`src/rtl/uart_rx_ctrl.sv`:
```
// uart_rx_ctrl: UART receive frame sequencer. Detects the start edge, counts
// oversampling edges and bit positions, strobes the deserializer and checks
// start, parity and stop bits.
// Ports: clk, rst (sync, active-low), rx_in (serial line), prescale (edges per
// bit), par_en/par_typ (parity config), sampled_bit (voted sample) in;
// dat_samp_en, deser_en, data_valid, par_err, stp_err, strt_glitch, busy out.
// Optional: define UART_RX_BREAK_DETECT_EN to add the break_det output.
module uart_rx_ctrl #(
  parameter int WIDTH   = 8,
  parameter int PRESC_W = 6
) (
  input  logic               clk,
  input  logic               rst,
  input  logic               rx_in,
  input  logic [PRESC_W-1:0] prescale,
  input  logic               par_en,
  input  logic               par_typ,
  input  logic               sampled_bit,
  output logic               dat_samp_en,
  output logic               deser_en,
  output logic               data_valid,
  output logic               par_err,
  output logic               stp_err,
  output logic               strt_glitch,
`ifdef UART_RX_BREAK_DETECT_EN
  output logic               break_det,
`endif
  output logic               busy
);

  localparam int BW = (WIDTH > 1) ? $clog2(WIDTH) : 1;

  typedef enum logic [2:0] {
    IDLE, START, DATA, PARITY, STOP, OUTPUT
  } state_t;

  state_t             state_q, state_d;
  logic [PRESC_W-1:0] edge_cnt_q, edge_cnt_d;
  logic [BW-1:0]      bit_cnt_q, bit_cnt_d;
  logic               acc_q, acc_d;
  logic               pe_q, pe_d;
  logic               pt_q, pt_d;
  logic               par_err_q, par_err_d;
  logic               stp_err_q, stp_err_d;
  logic               deser_en_q, deser_en_d;
  logic               glitch_q, glitch_d;
  logic               valid_q, valid_d;
  logic               busy_q, busy_d;
  logic               samp_q, samp_d;
  logic               bit_end;
  logic               brk_d;
`ifdef UART_RX_BREAK_DETECT_EN
  logic               or_acc_q, or_acc_d;
  logic               brk_q;
`endif

  assign bit_end = (edge_cnt_q == prescale - PRESC_W'(1));

  always_comb begin
    state_d    = state_q;
    edge_cnt_d = '0;
    bit_cnt_d  = bit_cnt_q;
    acc_d      = acc_q;
    pe_d       = pe_q;
    pt_d       = pt_q;
    par_err_d  = par_err_q;
    stp_err_d  = stp_err_q;
    deser_en_d = 1'b0;
    glitch_d   = 1'b0;
`ifdef UART_RX_BREAK_DETECT_EN
    or_acc_d   = or_acc_q;
`endif
    if (state_q inside {START, DATA, PARITY, STOP})
      edge_cnt_d = bit_end ? '0 : edge_cnt_q + PRESC_W'(1);
    unique case (state_q)
      IDLE: begin
        if (!rx_in) begin
          state_d   = START;
          par_err_d = 1'b0;
          stp_err_d = 1'b0;
          pe_d      = par_en;
          pt_d      = par_typ;
          acc_d     = 1'b0;
          bit_cnt_d = '0;
`ifdef UART_RX_BREAK_DETECT_EN
          or_acc_d  = 1'b0;
`endif
        end
      end
      START: begin
        if (bit_end) begin
          if (sampled_bit) begin
            glitch_d = 1'b1;
            state_d  = IDLE;
          end else begin
            state_d   = DATA;
            bit_cnt_d = '0;
          end
        end
      end
      DATA: begin
        if (bit_end) begin
          deser_en_d = 1'b1;
          acc_d      = acc_q ^ sampled_bit;
`ifdef UART_RX_BREAK_DETECT_EN
          or_acc_d   = or_acc_q | sampled_bit;
`endif
          if (bit_cnt_q == BW'(WIDTH - 1)) begin
            bit_cnt_d = '0;
            state_d   = pe_q ? PARITY : STOP;
          end else begin
            bit_cnt_d = bit_cnt_q + BW'(1);
          end
        end
      end
      PARITY: begin
        if (bit_end) begin
          if (sampled_bit != (acc_q ^ pt_q))
            par_err_d = 1'b1;
          state_d = STOP;
        end
      end
      STOP: begin
        if (bit_end) begin
          if (!sampled_bit)
            stp_err_d = 1'b1;
          state_d = OUTPUT;
        end
      end
      OUTPUT: state_d = IDLE;
      default: state_d = IDLE;
    endcase
    // Frame verdict uses the error flags as they will be registered this edge.
`ifdef UART_RX_BREAK_DETECT_EN
    brk_d = (state_d == OUTPUT) && !or_acc_d && stp_err_d;
`else
    brk_d = 1'b0;
`endif
    valid_d = (state_d == OUTPUT) && !(par_err_d | stp_err_d) && !brk_d;
    busy_d  = (state_d != IDLE);
    samp_d  = state_d inside {START, DATA, PARITY, STOP};
  end

  always_ff @(posedge clk) begin
    if (!rst) begin
      state_q    <= IDLE;
      edge_cnt_q <= '0;
      bit_cnt_q  <= '0;
      acc_q      <= 1'b0;
      pe_q       <= 1'b0;
      pt_q       <= 1'b0;
      par_err_q  <= 1'b0;
      stp_err_q  <= 1'b0;
      deser_en_q <= 1'b0;
      glitch_q   <= 1'b0;
      valid_q    <= 1'b0;
      busy_q     <= 1'b0;
      samp_q     <= 1'b0;
`ifdef UART_RX_BREAK_DETECT_EN
      or_acc_q   <= 1'b0;
      brk_q      <= 1'b0;
`endif
    end else begin
      state_q    <= state_d;
      edge_cnt_q <= edge_cnt_d;
      bit_cnt_q  <= bit_cnt_d;
      acc_q      <= acc_d;
      pe_q       <= pe_d;
      pt_q       <= pt_d;
      par_err_q  <= par_err_d;
      stp_err_q  <= stp_err_d;
      deser_en_q <= deser_en_d;
      glitch_q   <= glitch_d;
      valid_q    <= valid_d;
      busy_q     <= busy_d;
      samp_q     <= samp_d;
`ifdef UART_RX_BREAK_DETECT_EN
      or_acc_q   <= or_acc_d;
      brk_q      <= brk_d;
`endif
    end
  end

  assign dat_samp_en = samp_q;
  assign deser_en    = deser_en_q;
  assign data_valid  = valid_q;
  assign par_err     = par_err_q;
  assign stp_err     = stp_err_q;
  assign strt_glitch = glitch_q;
  assign busy        = busy_q;
`ifdef UART_RX_BREAK_DETECT_EN
  assign break_det   = brk_q;
`endif

endmodule

```
`config.mk`:
```
export PLATFORM = ihp-sg13g2
export DESIGN_NAME = uart_rx_ctrl
export DESIGN_NICKNAME = d
export VERILOG_FILES = /design/src/rtl/uart_rx_ctrl.sv
export SDC_FILE = /design/constraint.sdc
export NUM_CORES = 1
export LEC_CHECK = 0
export ABC_AREA = 1
export ABC_CLOCK_PERIOD_IN_PS = 1700
export BUFFER_PORTS_ARGS = -buffer_cell sg13g2_buf_2
export CAP_MARGIN = 40
export CORE_ASPECT_RATIO = 0.9
export CORE_MARGIN = 20
export CORE_UTILIZATION = 50
export CTS_CLUSTER_DIAMETER = 80
export DETAILED_ROUTE_END_ITERATION = 7
export HOLD_SLACK_MARGIN = 0.02
export PLACE_DENSITY = 0.8
export SKIP_LAST_GASP = 1
export SLEW_MARGIN = 40
export SYNTH_ARGS = -nofsm -noshare
export SYNTH_HDL_FRONTEND = slang
export SYNTH_SLANG_ARGS = --single-unit
export TNS_END_PERCENT = 5
```
`constraint.sdc`:
```
create_clock -name clk -period 1.7 [get_ports clk]
set_clock_uncertainty 0.05 [all_clocks]
set_input_delay 0.085 -clock clk [delete_from_list [all_inputs] [get_ports clk]]
set_output_delay 0.085 -clock clk [all_outputs]
set_load 0.05 [all_outputs]
```
# == After elaboration in Yosys (flattened, before gate mapping) ==
# Cells that the tools add are included.
# word_totals
output_inout_bits,7
regBits,22
wordCells,80
# op_classes
eq_ne,16
n_addsub,3
n_reduce_logical,14
n_mux,28
bitwise_logic,6
# op_table
operator,n
two-way mux 3 bit,12
one-hot mux 3 bit (5 select lines),1
"== test 3 x 2 -> 1 bit, second input constant",4
"== test 3 bit, second input constant",4
two-way mux 1 bit,10
one-hot mux 3 bit (3 select lines),1
"inequality test 2 bit, second input constant",4
nonzero test 4 bit,2
"adder 6 x 1 -> 6 bit, second input constant",1
"== test 3 x 1 -> 1 bit, second input constant",2
== test 6 bit,1
one-hot mux 1 bit (2 select lines),3
AND reduction 3 bit,2
nonzero test 3 bit,2
"subtractor 6 x 1 -> 6 bit, second input constant",1
AND reduction 5 bit,1
AND reduction 2 bit,2
"adder 3 x 1 -> 3 bit, second input constant",1
zero test 3 bit,1
NOT 1 bit,3
OR reduction 3 bit,1
two-way mux 2 bit,1
nonzero test 2 bit,1
bitwise XOR 1 bit,2
4 further kinds,4

# == Logic depth before layout (Yosys ltp) ==
# Gate-level depths: netlist of run 1.
# depth
depth_word,8
mapped_depth,14
ltp_nobuf,14

# == Worst setup path before layout of run 1 ==
# OpenSTA, ideal clock, no wires.
# synth_timing
kind,flip-flop to flip-flop
startpoint,reg edge_cnt_q[5]
endpoint,reg samp_q (netlist: dat_samp_en)
setup_time_ns,0.125
period_less_slack_ns,1.215
setup_slack_ns,0.485
arrival_ns,1.040
stages_incl_launch_ff,13
path_cell_list,dfrbpq_1 > xor2_1 > nor2_2 > nor2_1 > nor2b_1 > nor2_2 > inv_2 > nor2_2 > nor2_1 > nor2_2 > nand3_1 > nor2_2 > nor3_2
# synth_between
elab_chain_cells,5
elab_cells_between_ends,11
cone_classes,5 x eq/ne; 5 x mux; 1 x reduce/logical
# synth_rtl
item,line,text
"start, declared",38,"logic [PRESC_W-1:0] edge_cnt_q, edge_cnt_d;"
"start signal, assigned",165,edge_cnt_q <= edge_cnt_d;
== test 6 bit *,57,assign bit_end = (edge_cnt_q == prescale - PRESC_W'(1));
"two-way mux 3 bit, on equally long branches",n/a,
one-hot mux 3 bit (5 select lines) *,75,unique case (state_q)
== test 3 x 1 -> 1 bit (tied with other cells),141,"samp_d = state_d inside {START, DATA, PARITY, STOP};"
nonzero test 4 bit *,141,
"end signal, assigned",176,samp_q <= samp_d;
"end, declared",49,"logic samp_q, samp_d;"
# Mark *: on every way between the ends. The rest lies on a longest branch, timed or not.
# A chain may end at the register's enable or synchronous reset.

# == Final worst setup path of run 1 ==
# layout_timing
startpoint,reg edge_cnt_q[5]
endpoint,reg edge_cnt_q[3]
# layout_between
elab_chain_cells,2
# layout_rtl
item,line
== test 6 bit,57
OR reduction 3 bit (no line),n/a
# No other way between the ends.

==> metrics.txt, run 1 <==
status=complete, no violations; multi-input logic area=1080 sq um; switching part of the total power=16.6%; CP arrival=1400 ps; hpwl dp=3190 um; sum of negative setup slack=0 ps; top post-synthesis cells by area=dfrbpq_1, nand2_1, inv_1, nor2_1, nor3_1; FF-to-FF End=edge_cnt_q[3]; worst flop-to-flop path startpoint=edge_cnt_q[5]; worst reg-to-reg setup slack=290 ps; Syn Area/Cell=13.7 sq um; post-route cell area=2730 sq um; post-route ant nets=0; Area growth syn-to-layout=17.5%; Routed WL=3840 um; Post-CTS Setup Bufs=0; count leader, synth=inv_1; NetSw=0.000172 W; core area=4330 sq um; Leak=113 nW; Synth Flop Type=dfrbpq_1; DR vias/cell=5.27; largest net degree at the start of global routing=9; P_int=0.000861 W; die height=105 um; Root Buffer=buf_4; Commonest cells post-synth=inv_1, nand2_1, dfrbpq_1, nor2_1, nor3_1; PD cells=379 nW/um^2; grt ovf=0; Num CTS Buffers=5; sequential fraction of design power=69.7%; Post-route DRC=0; Die Span X=112 um; Hold Crit Depth=3; crit path time final=1410 ps; CP most frequent cell=nor3_1; Seq cells post-synth=22; Synth Cell Area=2320 sq um; Logic pwr share=8.9%; area share of the largest cell type after synthesis=46.5%; initial core utilization=53.6%; period utilization=83.1%; most area-hungry cell type in the Yosys netlist=dfrbpq_1; H-tree Lvls=2; RSZ-0062 raised after global routing=no; row count=16; HP Start=par_en; storage element area=1080 sq um; Worst Hold End=pe_q; layout cell share with drive strength beyond 1=17.1%; Pre-antenna DRT Iters=4; Cells after Synth=169; ANT cells=0; worst path cell trace=xor2_1 -> nor2b_1 -> nor3_1 -> nor2_2 -> nand2_2 -> nand4_1 -> nor3_1; Top delay family on crit path=simple AND/OR/NAND/NOR gates; WHS=51.6 ps; initial antenna violation count=0; routed len/inst=17.8 um; Fmax=708 MHz; Setup-failing EPs final=0; pins over their fanout limit=0; Reg2Reg Depth=7; crit start category=register; Worst-path clk slew=40 ps; CP max FO=6; CTS hold repair buffers=0; Max VDD drop=2.46 mV; max cap viols=0; Worst EP required=1690 ps; Initial DRC Count=58; worst-case clock buffer depth=2; Slew Viols, Final=0; vias in the first global route=1133; filler instances=225; endpoints failing hold=0; Clk pwr share=21.5%; HP Class=in -> reg; Via Count=1139; # nets final=228; CP peak stage delay=280 ps; register area share after synthesis=46.5%; Well Taps=0; worst path bufs/invs=0; Clock Latency Late Sink=190 ps; YS warnings=1; Clock Sinks=22; area of the die=11700 sq um; Top Ports=19; Post-CTS Resized=0; Synth cell types=23; Critical Path End Type=register; Area after DPL=2640 sq um; Worst Max-Slew Pin Slew=313 ps; CTS tree=built; # port buffers=18; GRT Total Usage=5.05%; first-pass GRT wire length=6520 um; relative slew slack=87.5%; cell with the largest stage delay on the worst path=nand4_1; Crit Path Category=reg -> reg; gpl congestion=0.469
[cells by family after synthesis]
family	Yosys count	share of synthesized area, %
AO/OA/AOI/OAI	17	6.73
AND/OR/NAND/NOR	93	34.7
buffers and inverters	28	6.73
other	1	0.313
flip-flops	22	46.5
XOR/XNOR	8	5.01
[stage by stage]
stage	instances	setup WS (ps)	power (W)	utilization (%)
finish	216	288	0.00103	63.0
floorplan	190	485	0.000792	-
global placement	209	393	0.000815	61.1
detailed placement	209	315	0.000819	61.1
CTS	216	297	0.00104	63.0
global route	216	139	0.00107	63.0
[state kept, by name, indices dropped and copies added (netlist names)]
register	count
edge_cnt_q	6
bit_cnt_q	3
state_q	3
acc_q	1
busy	1
dat_samp_en	1
data_valid	1
deser_en	1
par_err	1
pe_q	1
pt_q	1
stp_err	1
strt_glitch	1
[worst register-to-register path, delay by kind of cell, from the launching register on]
kind	cells	stage delay, ps
AND/OR/NAND/NOR	6	820
flip-flops	1	220
XOR/XNOR	1	170
[final cells by class]
| cell class | count | area share [%] |
|---|---|---|
| clock inverters | 2 | 0.399 |
| repair buffers | 20 | 6.52 |
| clock buffers | 5 | 2.66 |
| tie cells | 22 | 5.86 |
| inverters | 27 | 5.46 |
| multi-input cells | 118 | 39.5 |
| flip-flops and latches | 22 | 39.5 |
[per-layer routing]
layer | routed length [um] | vias to the layer above | global-route usage [%]
Metal1 | - | 628 | -
Metal2 | 2220 | 484 | 14.1
Metal3 | 1510 | 27 | 7.02
Metal4 | 114 | 0 | 0
Metal5 | 0 | - | 0
[power groups by stage]
| stage | clock network (W) | logic [W] | registers (W) |
|---|---|---|---|
| after floorplan | 0 | 0.0000580 | 0.000734 |
| after global placement | 0 | 0.0000875 | 0.000728 |
| after detailed placement | 0 | 0.0000905 | 0.000728 |
| after CTS | 0.000226 | 0.0000908 | 0.000720 |
| after global routing | 0.000245 | 0.000102 | 0.000720 |
| final | 0.000222 | 0.0000914 | 0.000720 |
[how the worst max path moves through the flow]
stage	start	to	slack, ps	cells past startpoint
finish	edge_cnt_q[5]	edge_cnt_q[3]	290	7
global route	edge_cnt_q[5]	bit_cnt_q[2]	140	10
CTS	edge_cnt_q[5]	edge_cnt_q[3]	300	7
detailed placement	prescale[0]	bit_cnt_q[2]	310	11
global placement	prescale[0]	bit_cnt_q[2]	390	10
floorplan	edge_cnt_q[5]	dat_samp_en	480	12
[layout by cell type, fill, tap and decap left out]
cell	Yosys	routed
nand2_2	3	3
nor2_1	18	18
inv_2	1	1
xnor2_1	7	7
buf_1	1	2
inv_1	26	28
o21ai_1	8	8
nand3b_1	1	1
a22oi_1	1	1
a21oi_1	8	8
nand4_1	2	2
nand2b_1	2	2
buf_2	0	18
nor2_2	9	9
nor3_1	14	14
tiehi	1	22
nor2b_1	5	5
nor3_2	1	1
dfrbpq_1	22	22
nand3_1	8	8
nand2_1	25	25
buf_4	0	5
and2_1	3	3
xor2_1	1	1
nor4_1	2	2
Note: power is estimated with default switching activity, not from simulation.
==> run 2, diff against run 1 <==
--- a/config.mk
+++ b/config.mk
@@ -6,7 +6,7 @@
 export NUM_CORES = 1
 export LEC_CHECK = 0
 export ABC_AREA = 1
-export ABC_CLOCK_PERIOD_IN_PS = 1700
+export ABC_CLOCK_PERIOD_IN_PS = 1300
 export BUFFER_PORTS_ARGS = -buffer_cell sg13g2_buf_2
 export CAP_MARGIN = 40
 export CORE_ASPECT_RATIO = 0.9
==> constraint.sdc (replaced) <==
create_clock -name clk -period 1.3 [get_ports clk]
set_clock_uncertainty 0.05 [all_clocks]
set_input_delay 0.065 -clock clk [delete_from_list [all_inputs] [get_ports clk]]
set_output_delay 0.065 -clock clk [all_outputs]
set_load 0.05 [all_outputs]
==> run 2 against run 1 <==
The flow now finishes with violations (negative setup slack). Utilization rose by 1.7 points. Combinational power grew 38%. Via count rose by 2.1%.
==> metrics.txt, run 2 (synthesized netlist as in run 1, its figures left out) <==
CP arrival=1350 ps; row count=16; Area growth syn-to-layout=20.7%; crit start category=register; Top Ports=19; multi-input logic area=1100 sq um; cell with the largest stage delay on the worst path=dfrbpq_2; CP peak stage delay=200 ps; pins over their fanout limit=0; layout cell share with drive strength beyond 1=19.8%; gpl congestion=0.467; Num CTS Buffers=5; Via Count=1163; # nets final=234; PD cells=484 nW/um^2; die height=105 um; post-route cell area=2800 sq um; Post-route DRC=0; failing checks=negative setup slack; H-tree Lvls=2; grt ovf=0; crit path time final=1330 ps; Reg with most FFs=edge_cnt_q; CP most frequent cell=nor2_2; Routed WL=4060 um; hpwl dp=3360 um; initial antenna violation count=0; Leak=105 nW; post-route ant nets=0; ANT cells=0; filler instances=234; switching part of the total power=16.8%; Critical Path End Type=register; WHS=37.3 ps; # port buffers=18; worst-case clock buffer depth=2; most frequent cells in the layout=inv_1, nand2_1, tiehi; Final Worst Setup Slack=-29.9 ps; worst path cell trace=xor2_1 -> nor2_2 -> nor2_2 -> nor2b_1 -> nor2_2 -> inv_2 -> nor2_2 -> nor2_2 -> nor2_2 -> nand3_1 -> nor2_2 -> nor3_2; Clock Latency Late Sink=190 ps; period utilization=102%; largest net degree at the start of global routing=9; Slew Viols, Final=0; storage element area=1080 sq um; NetSw=0.000227 W; Largest regs=edge_cnt_q: 6 flops, bit_cnt_q: 3 flops, state_q: 3 flops; initial core utilization=53.6%; core area=4330 sq um; status=finished with violations; routed len/inst=18.3 um; first-pass GRT wire length=6910 um; sequential fraction of design power=69.4%; Setup-failing EPs final=5; max cap viols=0; Total Power=0.00136 W; Area after DPL=2670 sq um; Worst Max-Slew Pin Slew=255 ps; Crit Path Category=reg -> reg; GRT Total Usage=5.50%; Die Span X=112 um; Root Buffer=buf_4; max FFs per register=6; endpoints failing hold=0; most common cell after layout, fill and taps aside=inv_1; CTS hold repair buffers=0; final std cells w/o fill=222; Fmax=752 MHz; WL Metal2=2390 um; Clk pwr share=21.3%; area of the die=11700 sq um; CTS tree=built; Metal3 wire len=1490 um; Metal4 wire length=181 um; Initial DRC Count=65; vias in the first global route=1162; worst path bufs/invs=1; Worst EP required=1320 ps; DR vias/cell=5.24; Logic pwr share=9.3%; Top delay family on crit path=simple AND/OR/NAND/NOR gates; Worst-path clk slew=40 ps; CP max FO=7; Max VDD drop=3.50 mV; Pre-antenna DRT Iters=4; Clock Sinks=22; relative slew slack=89.8%; dpl cells=213; RSZ-0062 raised after global routing=yes; P_int=0.00113 W; Well Taps=0; HP Class=in -> reg
-- run 2: changes by cell type in the layout (fill, tap and decap cells not counted), sizes merged --
| cell | previous run | this run |
|---|---|---|
| buf | 25 | 31 |
-- run 2: final cells by class --
| type | instances | area share, % |
|---|---|---|
| Multi-Input combinational cell | 118 | 39.5 |
| Sequential cell | 22 | 38.6 |
| Timing Repair Buffer | 26 | 7.97 |
| Tie cell | 22 | 5.70 |
| Inverter | 27 | 5.31 |
| Clock buffer | 5 | 2.59 |
| Clock inverter | 2 | 0.389 |
-- run 2: what timing repair did --
item / in CTS / in global routing
setup endpoints to repair: 14 / 21
gates resized for setup: 3 / 4
setup buffers: 0 / 2
pin swaps: 2 / 6
-- run 2: worst register-to-register path, stage by stage, from the launching register on --
cell and delay [ps]:
dfrbpq_2 200, xor2_1 150, nor2_2 70, nor2_2 50
nor2b_1 50, nor2_2 90, inv_2 40, nor2_2 150
nor2_2 60, nor2_2 70, nand3_1 90, nor2_2 90
nor3_2 40
-- run 2: worst paths after layout --
kind / start / to / slack [ps] / cells after the start
setup / recovery: edge_cnt_q[5] / dat_samp_en / -30 / 12
hold / removal: par_en / pe_q / 40 / 3
setup reg to reg: edge_cnt_q[5] / dat_samp_en / -30 / 12
hold reg to reg: bit_cnt_q[1] / bit_cnt_q[1] / 250 / 2
-- run 2: metal layers --
layer / vias up / share of wire, % / track usage, %
Metal1: 635 / - / -
Metal2: 495 / 59 / 16.3
Metal3: 33 / 37 / 7.02
Metal4: 0 / 4.5 / 0
Metal5: - / 0 / 0
-- run 2: power groups by stage --
stage | sequential, W | combinational (W) | clock [W]
2_1_floorplan | 0.000960 | 0.0000758 | 0
3_3_place_gp | 0.000951 | 0.000118 | 0
3_5_place_dp | 0.000952 | 0.000122 | 0
4_1_cts | 0.000940 | 0.000124 | 0.000301
5_1_grt | 0.000941 | 0.000141 | 0.000329
6_report | 0.000941 | 0.000126 | 0.000289
-- run 2: through the flow --
stage                     worst slack, ps  util, %  setup TNS [ps]
after floorplan                      84.6        -               0
after global placement              -3.22     61.7           -3.22
after detailed placement            -64.0     61.7            -427
after CTS                           -48.8     64.0            -341
after global routing                 -147     64.7           -1830
final                               -29.9     64.7           -91.4
==> run 3, diff against run 2 <==
==> constraint.sdc (replaced) <==
create_clock -name clk -period 1.3 [get_ports clk]
set_clock_uncertainty 0.05 [all_clocks]
set_input_delay 0.39 -clock clk [delete_from_list [all_inputs] [get_ports clk]]
set_output_delay 0.39 -clock clk [all_outputs]
set_load 0.05 [all_outputs]
==> run 3 against run 2 <==
The run still ends with negative setup slack unresolved. Power up 1.2%. Sequential power about the same. Hold slack better by 210 ps. Via count up 9.0%. Setup slack worse by 150 ps. Non-clock buffer count up 16. Clock power about the same. Flip-flop and latch count unchanged. Combinational power up 14%. Clock-buffer cell count unchanged. Wire length up 9.0%. Critical path depth up 1. Largest cell class unchanged.
==> metrics.txt, run 3 (synthesized netlist as in run 1, its figures left out) <==
status=finished with violations; failing checks=negative setup slack; multi-input logic area=1150 sq um; max cap viols=0; Top Ports=19; Area growth syn-to-layout=29.3%; Area after DPL=2770 sq um; core area=4330 sq um; DR vias/cell=5.33; CP peak stage delay=150 ps; Final Worst Setup Slack=-176 ps; Total Power=0.00137 W; endpoints failing hold=0; GRT Total Usage=5.31%; Reg with most FFs=edge_cnt_q; Critical Path End Type=register; area of the die=11700 sq um; first-pass GRT wire length=6850 um; layout cell share with drive strength beyond 1=22.7%; # port buffers=18; Max VDD drop=4.80 mV; initial core utilization=53.6%; Fmax=677 MHz; Largest regs=edge_cnt_q: 6 flops, bit_cnt_q: 3 flops, state_q: 3 flops; Pre-antenna DRT Iters=4; crit path time final=1480 ps; worst path cell trace=buf_8 -> nor2_2 -> nand2_2 -> nor2_2 -> nand2_2 -> nor2b_2 -> nor2_2 -> inv_2 -> nor2_2 -> buf_2 -> nand2_2 -> o21ai_1 -> and2_1; Clock Latency Late Sink=190 ps; Clock Sinks=22; H-tree Lvls=2; CTS tree=built; crit start category=input port; routed len/inst=18.6 um; final std cells w/o fill=238; Leak=97.8 nW; cell with the largest stage delay on the worst path=o21ai_1; post-route cell area=3000 sq um; CP max FO=4; pins over their fanout limit=0; gpl congestion=0.467; row count=16; die height=105 um; Post-route DRC=0; CP arrival=1500 ps; Via Count=1268; dpl ws=-344 ps; ANT cells=0; storage element area=1080 sq um; PD cells=458 nW/um^2; Metal4 wire length=293 um; largest net degree at the start of global routing=9; Routed WL=4430 um; Worst EP required=1320 ps; period utilization=114%; RSZ-0062 raised after global routing=yes; Initial DRC Count=104; most common cell after layout, fill and taps aside=inv_1; Root Buffer=buf_4; max FFs per register=6; grt ovf=0; Crit Path Category=in -> reg; post-route ant nets=0; Num CTS Buffers=5; WHS=249 ps; Worst-path clk slew=40 ps; CP most frequent cell=nor2_2; HP Class=reg -> reg; most frequent cells in the layout=inv_1, dfrbpq_1, tiehi; filler instances=213; initial antenna violation count=0; Well Taps=0; relative slew slack=90.0%; hpwl dp=3330 um; Metal3 wire len=1650 um; WL Metal2=2490 um; Worst Max-Slew Pin Slew=250 ps; Slew Viols, Final=0; dpl cells=225; Die Span X=112 um; worst-case clock buffer depth=2; # nets final=250; vias in the first global route=1211; Setup-failing EPs final=19
[run 3: cell types whose count changed in the layout (fill, tap and decap cells not counted), moves of 2 or more]
cell,previous run,this run
nand2_2,3,10
buf_1,7,21
nor2_2,11,9
nor2_1,16,18
buf_8,0,2
nand2_1,25,18
[run 3: what timing repair did]
action                                  4_1_cts  5_1_grt
endpoints found under the setup margin       15       20
hold buffers                                  0        0
setup buffers                                 0        6
resized for setup                             1       16
pin swaps                                     1       16
[run 3: stage by stage]
| stage | setup TNS, ps | util (%) |
|---|---|---|
| 2_1_floorplan | -714 | - |
| 3_3_place_gp | -3810 | 63.9 |
| 3_5_place_dp | -4870 | 63.9 |
| 4_1_cts | -1080 | 66.0 |
| 5_1_grt | -3530 | 69.3 |
| 6_report | -2000 | 69.3 |
[run 3: report_power, final]
group	switching, W	internal (W)	total (W)
registers	0.00000630	0.000935	0.000941
clock network	0.000142	0.000146	0.000288
logic	0.0000849	0.0000589	0.000144
total	0.000233	0.00114	0.00137
[run 3: worst max-delay path: cells and delay by family]
| family | cells | cell delay [ps] |
|---|---|---|
| AOI/OAI and AO/OA | 1 | 150 |
| and+or+nand+nor | 9 | 730 |
| buffers and inverters | 3 | 230 |
[run 3: worst paths after layout]
check	end	cells past startpoint	slack (ps)	startpoint
hold reg to reg	edge_cnt_q[0]	1	250	edge_cnt_q[0]
hold / removal	edge_cnt_q[0]	1	250	edge_cnt_q[0]
setup / recovery	par_err	13	-180	prescale[1]
setup reg to reg	par_err	11	-90	edge_cnt_q[1]
[run 3: metal layers]
layer / up-vias / part of all wire [%] / GRT usage (%)
Metal5: - / 0 / 0
Metal4: 0 / 6.6 / 0
Metal3: 51 / 37 / 7.27
Metal2: 547 / 56 / 15.0
Metal1: 670 / - / -
[run 3: final cells by class]
class                           instances  area share [%]
Clock buffer                            5            2.42
Clock inverter                          2           0.363
Inverter                               27            4.96
Multi-Input combinational cell        118            38.4
Sequential cell                        22            36.0
Tie cell                               22            5.33
Timing Repair Buffer                   42            12.6
